### src/rtl/freq_mon_pkg.sv
// Shared constants and state encoding for the slow-clock frequency monitor.
// The defaults describe a divider that toggles every 250000 cycles of the fast clock.
package freq_mon_pkg;

   localparam int DEF_CNT_W       = 20;
   localparam int DEF_HALF_PERIOD = 250000;
   localparam int DEF_EXP_PERIOD  = 2 * DEF_HALF_PERIOD;
   localparam int DEF_TOL         = 16;
   localparam int DEF_LOCK_CNT    = 4;
   localparam int DEF_TIMEOUT_CYC = 1000000;
   localparam int LOCK_W          = 4;

   typedef enum logic {
      S_ACQ  = 1'b0,
      S_MEAS = 1'b1
   } state_e;

endpackage

### src/rtl/sync_rise_det.sv
// Synchronises the slow input into the fast clock domain and flags genuine rising edges.
// An edge is only accepted after a real low level has been seen following reset.
module sync_rise_det (
   input  logic clk_in,
   input  logic reset,
   input  logic sig_i,
   output logic rise_o
);

   logic s1_q, s2_q, s3_q;
   logic primed_q, armed_q;

   // primed_q marks that s1_q holds a real sample rather than its reset value
   always_ff @(posedge clk_in) begin
      if (reset) begin
         s1_q     <= 1'b0;
         s2_q     <= 1'b0;
         s3_q     <= 1'b0;
         primed_q <= 1'b0;
         armed_q  <= 1'b0;
      end else begin
         s1_q     <= sig_i;
         s2_q     <= s1_q;
         s3_q     <= s2_q;
         primed_q <= 1'b1;
         armed_q  <= armed_q | (primed_q & ~s1_q & ~s2_q);
      end
   end

   assign rise_o = s2_q & ~s3_q & armed_q;

endmodule

### src/rtl/clk_freq_monitor.sv
// Measures the period of a slow square wave in fast-clock cycles, reports each period,
// declares lock after consecutive in-tolerance periods and flags loss of signal.
//
// state  | meaning
// S_ACQ  | waiting for a reference rising edge, counter held at 0
// S_MEAS | counting cycles between rising edges
module clk_freq_monitor
   import freq_mon_pkg::*;
#(
   parameter int CNT_W       = DEF_CNT_W,
   parameter int EXP_PERIOD  = DEF_EXP_PERIOD,
   parameter int TOL         = DEF_TOL,
   parameter int LOCK_CNT    = DEF_LOCK_CNT,
   parameter int TIMEOUT_CYC = DEF_TIMEOUT_CYC
) (
   input  logic             clk_in,
   input  logic             reset,
   input  logic             sig_in,
   output logic [CNT_W-1:0] period,
   output logic             period_valid,
   output logic             in_range,
   output logic             locked,
   output logic             timeout
);

   localparam logic [CNT_W:0]    LO_BOUND = (CNT_W+1)'(EXP_PERIOD - TOL);
   localparam logic [CNT_W:0]    HI_BOUND = (CNT_W+1)'(EXP_PERIOD + TOL);
   localparam logic [CNT_W-1:0]  CNT_LAST = CNT_W'(TIMEOUT_CYC - 1);
   localparam logic [LOCK_W-1:0] LOCK_MAX = LOCK_W'(LOCK_CNT);

   state_e              state_q, state_d;
   logic [CNT_W-1:0]    count_q, count_d;
   logic [CNT_W-1:0]    period_q, period_d;
   logic                pv_q, pv_d;
   logic                in_range_q, in_range_d;
   logic                locked_q, locked_d;
   logic                timeout_q, timeout_d;
   logic [LOCK_W-1:0]   lock_cnt_q, lock_cnt_d;
   logic                rise;
   logic [CNT_W:0]      meas;
   logic                meas_ok;
   logic                cnt_last;

   sync_rise_det u_sync (
      .clk_in (clk_in),
      .reset  (reset),
      .sig_i  (sig_in),
      .rise_o (rise)
   );

   // One extra bit so a period equal to 2**CNT_W still compares correctly
   assign meas     = {1'b0, count_q} + (CNT_W+1)'(1);
   assign meas_ok  = (meas >= LO_BOUND) && (meas <= HI_BOUND);
   assign cnt_last = (count_q == CNT_LAST);

   always_ff @(posedge clk_in) begin
      if (reset) state_q <= S_ACQ;
      else       state_q <= state_d;
   end

   always_comb begin
      state_d = state_q;
      case (state_q)
         S_ACQ:   if (rise) state_d = S_MEAS;
         S_MEAS:  if (!rise && cnt_last) state_d = S_ACQ;
         default: state_d = S_ACQ;
      endcase
   end

   always_comb begin
      count_d    = count_q;
      period_d   = period_q;
      pv_d       = 1'b0;
      in_range_d = in_range_q;
      locked_d   = locked_q;
      timeout_d  = 1'b0;
      lock_cnt_d = lock_cnt_q;
      case (state_q)
         S_ACQ: count_d = '0;
         S_MEAS: begin
            if (rise) begin
               period_d   = meas[CNT_W-1:0];
               pv_d       = 1'b1;
               in_range_d = meas_ok;
               count_d    = '0;
               if (meas_ok) begin
                  lock_cnt_d = (lock_cnt_q == LOCK_MAX) ? lock_cnt_q : lock_cnt_q + LOCK_W'(1);
                  locked_d   = (lock_cnt_d == LOCK_MAX);
               end else begin
                  lock_cnt_d = '0;
                  locked_d   = 1'b0;
               end
            end else if (cnt_last) begin
               timeout_d  = 1'b1;
               locked_d   = 1'b0;
               lock_cnt_d = '0;
               count_d    = '0;
            end else begin
               count_d = count_q + CNT_W'(1);
            end
         end
         default: count_d = '0;
      endcase
   end

   always_ff @(posedge clk_in) begin
      if (reset) begin
         count_q    <= '0;
         period_q   <= '0;
         pv_q       <= 1'b0;
         in_range_q <= 1'b0;
         locked_q   <= 1'b0;
         timeout_q  <= 1'b0;
         lock_cnt_q <= '0;
      end else begin
         count_q    <= count_d;
         period_q   <= period_d;
         pv_q       <= pv_d;
         in_range_q <= in_range_d;
         locked_q   <= locked_d;
         timeout_q  <= timeout_d;
         lock_cnt_q <= lock_cnt_d;
      end
   end

   assign period       = period_q;
   assign period_valid = pv_q;
   assign in_range     = in_range_q;
   assign locked       = locked_q;
   assign timeout      = timeout_q;

endmodule
### config.mk
export PLATFORM = asap7
export DESIGN_NAME = clk_freq_monitor
export DESIGN_NICKNAME = d
export VERILOG_FILES = /design/src/rtl/freq_mon_pkg.sv /design/src/rtl/sync_rise_det.sv /design/src/rtl/clk_freq_monitor.sv
export SDC_FILE = /design/constraint.sdc
export NUM_CORES = 1
export LEC_CHECK = 0
export ABC_AREA = 1
export BUFFER_PORTS_ARGS = -buffer_cell BUFx4_ASAP7_75t_R
export CORE_ASPECT_RATIO = 0.5
export CORE_MARGIN = 3
export CORE_UTILIZATION = 45
export CORNER = BC
export DETAILED_ROUTE_END_ITERATION = 7
export GPL_ROUTABILITY_DRIVEN = 0
export HOLD_SLACK_MARGIN = 8.0
export PLACE_DENSITY_LB_ADDON = 0.15
export SYNTH_ARGS = -nofsm -noshare
export SYNTH_HDL_FRONTEND = slang
export SYNTH_HIERARCHICAL = 1
export SYNTH_MINIMUM_KEEP_SIZE = 0
export SYNTH_SLANG_ARGS = --single-unit
### constraint.sdc
# times in ps, capacitances in fF
create_clock -name clk_in -period 250 [get_ports clk_in]
set_input_delay 50 -clock clk_in [delete_from_list [all_inputs] [get_ports clk_in]]
set_output_delay 50 -clock clk_in [all_outputs]
set_load 2 [all_outputs]
After elaboration in Yosys (flattened, before gate mapping)
Cells that the tools add are included.
{"block": "word_totals", "ram_bits": 0, "memories": 0, "latchBits": 0, "reg_bits": 54, "romBits": 0, "inputBits": 3}
{"block": "classes", "n_eq_ne": 3, "n_bitwise": 9, "reduce_logical": 8, "div_mod_pow": 0, "muxes": 15, "n_lt_le_gt_ge": 2, "multipliers": 0, "addsub": 3, "shifts": 0}
{"operator": "2-to-1 mux 20 bit", "n": 2}
{"operator": "case mux 20 bit (2 select lines)", "n": 1}
{"operator": "adder 20 x 1 -> 21 bit (second input constant)", "n": 1}
{"operator": "greater-or-equal comparator 21 x 19 -> 1 bit (second input constant)", "n": 1}
{"operator": "less-or-equal comparator 21 x 19 -> 1 bit (second input constant)", "n": 1}
{"operator": "adder 20 x 1 -> 20 bit (second input constant)", "n": 1}
{"operator": "== test 20 bit (second input constant)", "n": 1}
{"operator": "2-to-1 mux 4 bit", "n": 4}
{"operator": "== test 4 x 3 -> 1 bit (second input constant)", "n": 2}
{"operator": "2-to-1 mux 1 bit", "n": 7}
{"operator": "adder 4 x 1 -> 4 bit (second input constant)", "n": 1}
{"operator": "bitwise AND 1 bit", "n": 4}
{"operator": "inverter 1 bit", "n": 4}
{"operator": "AND reduction 2 bit", "n": 2}
{"operator": "OR reduction 3 bit", "n": 1}
{"operator": "logical AND 1 bit", "n": 2}
{"operator": "case mux 1 bit (2 select lines)", "n": 1}
{"operator": "nonzero test 2 bit", "n": 1}
{"operator": "OR reduction 2 bit", "n": 1}
{"operator": "zero test 1 bit", "n": 1}
{"operator": "bitwise OR 1 bit", "n": 1}

Depth between registers and ports, before layout
{"block": "depth", "word_depth": 7, "ltp_mapped": 11, "ltp_nobuf": 11}

By module
The synthesis kept the hierarchy.
{"module": "clk_freq_monitor", "instances": 1, "area_each_um2": 36.013, "cells_per_inst": 284}
{"module": "sync_rise_det", "instances": 1, "area_each_um2": 2.391, "cells_per_inst": 15}

Least setup slack after synthesis
OpenSTA, ideal clock, no wires.
{"block": "synth_timing", "path_kind": "reg-to-reg", "startpoint": "reg count_q[0]", "endpoint": "reg lock_cnt_q[2]", "path_buffers": 0, "slack_ps": 16.8, "required_ps": 238.6, "stages_incl_launch_ff": 12, "t_arrival_ps": 221.8, "path_cell_list": "DFFHQNx1 -> NOR2x2 -> NAND2x2 -> NOR2x2 -> NAND2x1 -> XNOR2x2 -> NAND2x1 -> NOR2x1 -> NAND3x1 -> NOR2x2 -> NAND2x1 -> AOI21x1"}
{"block": "synth_between", "elab_chain_cells": 5}
{"element": "from (decl)", "line_no": "clk_freq_monitor.sv:32", "rtl": "logic [CNT_W-1:0] count_q, count_d;"}
{"element": "from (signal assigned)", "line_no": "clk_freq_monitor.sv:116", "rtl": "count_q <= count_d;"}
{"element": "adder 20 x 1 -> 21 bit", "line_no": "clk_freq_monitor.sv:52", "rtl": "assign meas = {1'b0, count_q} + (CNT_W+1)'(1);"}
{"element": "greater-or-equal comparator 21 x 19 -> 1 bit / less-or-equal comparator 21 x 19 -> 1 bit (equally long branches)", "line_no": "clk_freq_monitor.sv:53", "rtl": "assign meas_ok = (meas >= LO_BOUND) && (meas <= HI_BOUND);"}
{"element": "logical AND 1 bit", "line_no": "clk_freq_monitor.sv:53"}
{"element": "2-to-1 mux 4 bit", "line_no": "clk_freq_monitor.sv:86", "rtl": "if (meas_ok) begin"}
{"element": "2-to-1 mux 4 bit", "line_no": "clk_freq_monitor.sv:81", "rtl": "if (rise) begin"}
{"element": "to (signal assigned)", "line_no": "clk_freq_monitor.sv:122", "rtl": "lock_cnt_q <= lock_cnt_d;"}
{"element": "to (decl)", "line_no": "clk_freq_monitor.sv:38", "rtl": "logic [LOCK_W-1:0] lock_cnt_q, lock_cnt_d;"}
Several ways; a longest one is shown, not always the timed one.
A chain may end at the register's enable or synchronous reset.

Worst setup path in the final report
{"block": "layout_timing", "startpoint": "reg count_q[6]", "endpoint": "reg lock_cnt_q[0]"}
Same word-level chain as after synthesis.

==> key figures <==
Status
  – Status: finished clean

CTS
  – CTS hold repair buffers: 0
  – TritonCTS clock tree: done
  – CTS max path bufs: 2
  – H-tree Lvls: 2
  – Post-CTS Setup Inserts: 0
  – Post-cts sizing count: 0
  – Num CTS Buffers: 5
  – Clock root buffer: BUFx4
  – Clock transition at path regs: 23 ps
  – Worst-skew pair later-pin latency: 45 ps
  – Clk sink count: between 50 and 60

Setup path
  – CP required: 294 ps
  – Kind of start point of the critical path: flop
  – FF-to-FF End: lock_cnt_q[0]$_SDFFE_PP0P_
  – Max incr delay on CP: 51 ps
  – Reg2Reg Depth: 11
  – CP startpoint: count_q[6]$_SDFF_PP0_
  – CP Depth: 11
  – R2r setup slk: 15 ps
  – Slowest-stage cell, CP: DFFHQNx1
  – Worst EP arrival: 279 ps
  – Buffers and inverters on the worst path: 0
  – Endpoint class of the critical path: flop
  – Cell family with most CP delay: simple AND/OR/NAND/NOR gates
  – Worst-path cell chain: NOR2x2 -> NAND2x1 -> NOR2x2 -> NAND2x1 -> XNOR2x2 -> NAND2x1 -> NOR2x1 -> NAND3x1 -> NOR2x2 -> NAND3x1 -> AOI21x1
  – Worst-path fanout max: 6
  – Reg-to-reg startpoint: count_q[6]$_SDFF_PP0_
  – Crit path capture: lock_cnt_q[0]$_SDFFE_PP0P_
  – Crit path kind: flop to flop

Timing
  – Setup Viol. Count Final: 0
  – Slew margin rel.: 65.4%
  – Setup TNS: 0 ps
  – Hold Violations, Final: 0
  – Max Slew Vio Count: 0
  – RSZ-0062 raised after global routing: no
  – Actual slew at the worst max-slew pin: 111 ps
  – Clk_skew: 2.83 ps
  – Final worst-path cycle share: roughly 94%
  – Fmax: 4.25 GHz
  – Min cycle time layout: 235 ps
  – Worst Slack Setup Final: 14.7 ps

Placement
  – Port bufs: 26
  – Dpl ws: 10.7 ps
  – Dpl hpwl: 546 µm

Die
  – I/O pins: 27
  – Initial Utilization: ~48%
  – Die ar.: 239 µm²
  – Rows: 23
  – Die Y: between 10 and 15 µm
  – Core box area: 80.8 µm²
  – Die span in x: around 19 µm

Detailed routing
  – Initial drt markers: 36
  – M2 Wirelength: 328 µm
  – Avg WL per Cell: 1.81 µm
  – Wire length on M4: 72 µm
  – Routed Antenna Nets: 0
  – DRT Wirelength: roughly 690 µm
  – 1st-pass router iterations: 4
  – Drt via density: 6.15
  – Vias: roughly 2,300
  – M3 wire length: 271 µm
  – Drt drc: 0

Logic synthesis
  – Post-synthesis compound-gate area fraction: 16.0%
  – Largest cells by area after synthesis: DFFHQNx1 41%, NOR2x1 8.0%, AOI21x1 6.4%
  – Mapped Area: 38.4 µm²
  – Post-synthesis cell type count: 30
  – Post-synth top area cell: DFFHQNx1
  – Count leader, synth: DFFHQNx1
  – Syn Area/Cell: 0.128 µm²
  – Seq cells post-synth: 54
  – Sequential area share after synthesis: 41.0%
  – Adder-Cell Fraction of Synth Area: 0%
  – Net Count, Synth: roughly 300
  – Xor and xnor area share after synthesis: 6.26%
  – Cell count after synthesis: roughly 300
  – Largest family of logic cells by synthesized area: simple AND/OR/NAND/NOR gates
  – Warnings, synthesis: 33
  – Top FF cell, synth: DFFHQNx1
  – Ys async rst share: 0%
  – Post-synth top cells: 54 x DFFHQNx1, 53 x INVx1, 35 x NOR2x1
  – Yosys top cell area share: 41.0%
  – Fraction of the mapped netlist area in simple logic gates: between 20 and 30%

Final layout
  – Share of layout cells above drive strength 1: about 30%
  – Layout Nets: 335
  – Number of diodes: 0
  – P&R area growth vs syn: 13.1%

Pwr
  – LEAKAGE: approximately 0.028 µW
  – Pwr per Cell Area: 12,200 nW/µm²
  – Maximum VDD drop: 0.00430 V

Global route
  – Largest net degree at the start of global routing: 25
  – Total GRT Usage: 3.65%
  – Vias in the first global route: between 2,000 and 2,500
  – First-pass GRT wire length: 1120 µm
  – GRT overflow: 0

Min path
  – Hold Crit Class: input port to flop

Run
  – # Max-Cap Violations: 0
-- kinds of logic after synthesis --
group,Yosys count
AO/OA/AOI/OAI,59
AND/OR/NAND/NOR,107
XOR/XNOR,15
buffers and inverters,64
flip-flops,54
-- per-stage QoR --
stage | std cells | hold WS, ps | cell area (µm²) | total power (µW) | utilization, %
final | 379 | 19.6 | 43.4 | 531 | 53.7
after global routing | 379 | 16.8 | 43.4 | 545 | 53.7
after CTS | 379 | 18.4 | 43.4 | 535 | 53.7
after detailed placement | 371 | 36.7 | 42.5 | 352 | 52.6
after global placement | 371 | 36.1 | 42.5 | 352 | 52.6
after floorplan | 299 | 35.0 | 38.4 | 348 | -
-- registers in the layout, indices dropped and copies added, names as in the netlist --
| register | count |
|---|---|
| count_q | 20 |
| period | 20 |
| lock_cnt_q | 4 |
| in_range | 1 |
| locked | 1 |
| period_valid | 1 |
| state_q | 1 |
| timeout | 1 |
| u_sync/armed_q | 1 |
| u_sync/primed_q | 1 |
| u_sync/s1_q | 1 |
| u_sync/s2_q | 1 |
| u_sync/s3_q | 1 |
-- power breakdown --
| part | switching [µW] | leakage, µW | total (µW) | internal (µW) |
|---|---|---|---|---|
| Sequential | 1.54 | 0.00888 | 326 | 325 |
| Combinational | 7.84 | 0.0183 | 12.3 | 4.45 |
| Clock | 111 | 0.000756 | 193 | 81.6 |
| Total | 121 | 0.0279 | 531 | 411 |
-- placed cells by master, fill, tap and decap left out, types with 2 or more instances in the layout --
| cell type | synthesis | final |
|---|---|---|
| NOR2x2 | 5 | 5 |
| XOR2x2 | 12 | 12 |
| OA21x2 | 16 | 16 |
| NAND2x2 | 2 | 2 |
| AND2x2 | 9 | 9 |
| NOR3x1 | 3 | 3 |
| BUFx4 | 0 | 31 |
| OAI21x1 | 2 | 2 |
| NAND3x1 | 8 | 8 |
| INVx1 | 53 | 53 |
| AND3x1 | 18 | 18 |
| INVx3 | 1 | 2 |
| BUFx3 | 1 | 7 |
| NOR2x1 | 35 | 35 |
| AO21x1 | 18 | 18 |
| XNOR2x2 | 3 | 3 |
| NAND2x1 | 21 | 21 |
| AOI21x1 | 21 | 21 |
| DFFHQNx1 | 54 | 54 |
-- layer usage --
| layer | share of wire [%] | vias up | global-route usage [%] |
|---|---|---|---|
| M1 | - | 995 | - |
| M2 | 48 | 1225 | 8.99 |
| M3 | 40 | 94 | 6.05 |
| M4 | 10 | 17 | 2.01 |
| M5 | 2.2 | 0 | 0.696 |
| M6 | 0 | 0 | 0 |
| M7 | 0 | - | 0 |
-- layout make-up --
cell class / count / area [µm²]
clock inverters: 2 / 0.190
flip-flops and latches: 54 / 15.7
fillers: 432 / 37.4
repair buffers: 34 / 3.41
inverters: 56 / 2.54
multi-input cells: 181 / 19.4
clock buffers: 6 / 0.744
well taps: 46 / 1.34
-- worst min-delay path by stage --
| stage | from | endpoint | depth (start not counted) |
|---|---|---|---|
| CTS | sig_in | u_sync/s1_q$_SDFF_PP0_ | 2 |
| detailed placement | u_sync/armed_q$_SDFF_PP0_ | u_sync/armed_q$_SDFF_PP0_ | 1 |
| finish | sig_in | u_sync/s1_q$_SDFF_PP0_ | 2 |
| global route | sig_in | u_sync/s1_q$_SDFF_PP0_ | 2 |
| floorplan | u_sync/armed_q$_SDFF_PP0_ | u_sync/armed_q$_SDFF_PP0_ | 1 |
| global placement | u_sync/armed_q$_SDFF_PP0_ | u_sync/armed_q$_SDFF_PP0_ | 1 |
Note: power is estimated with default switching activity, not from simulation.
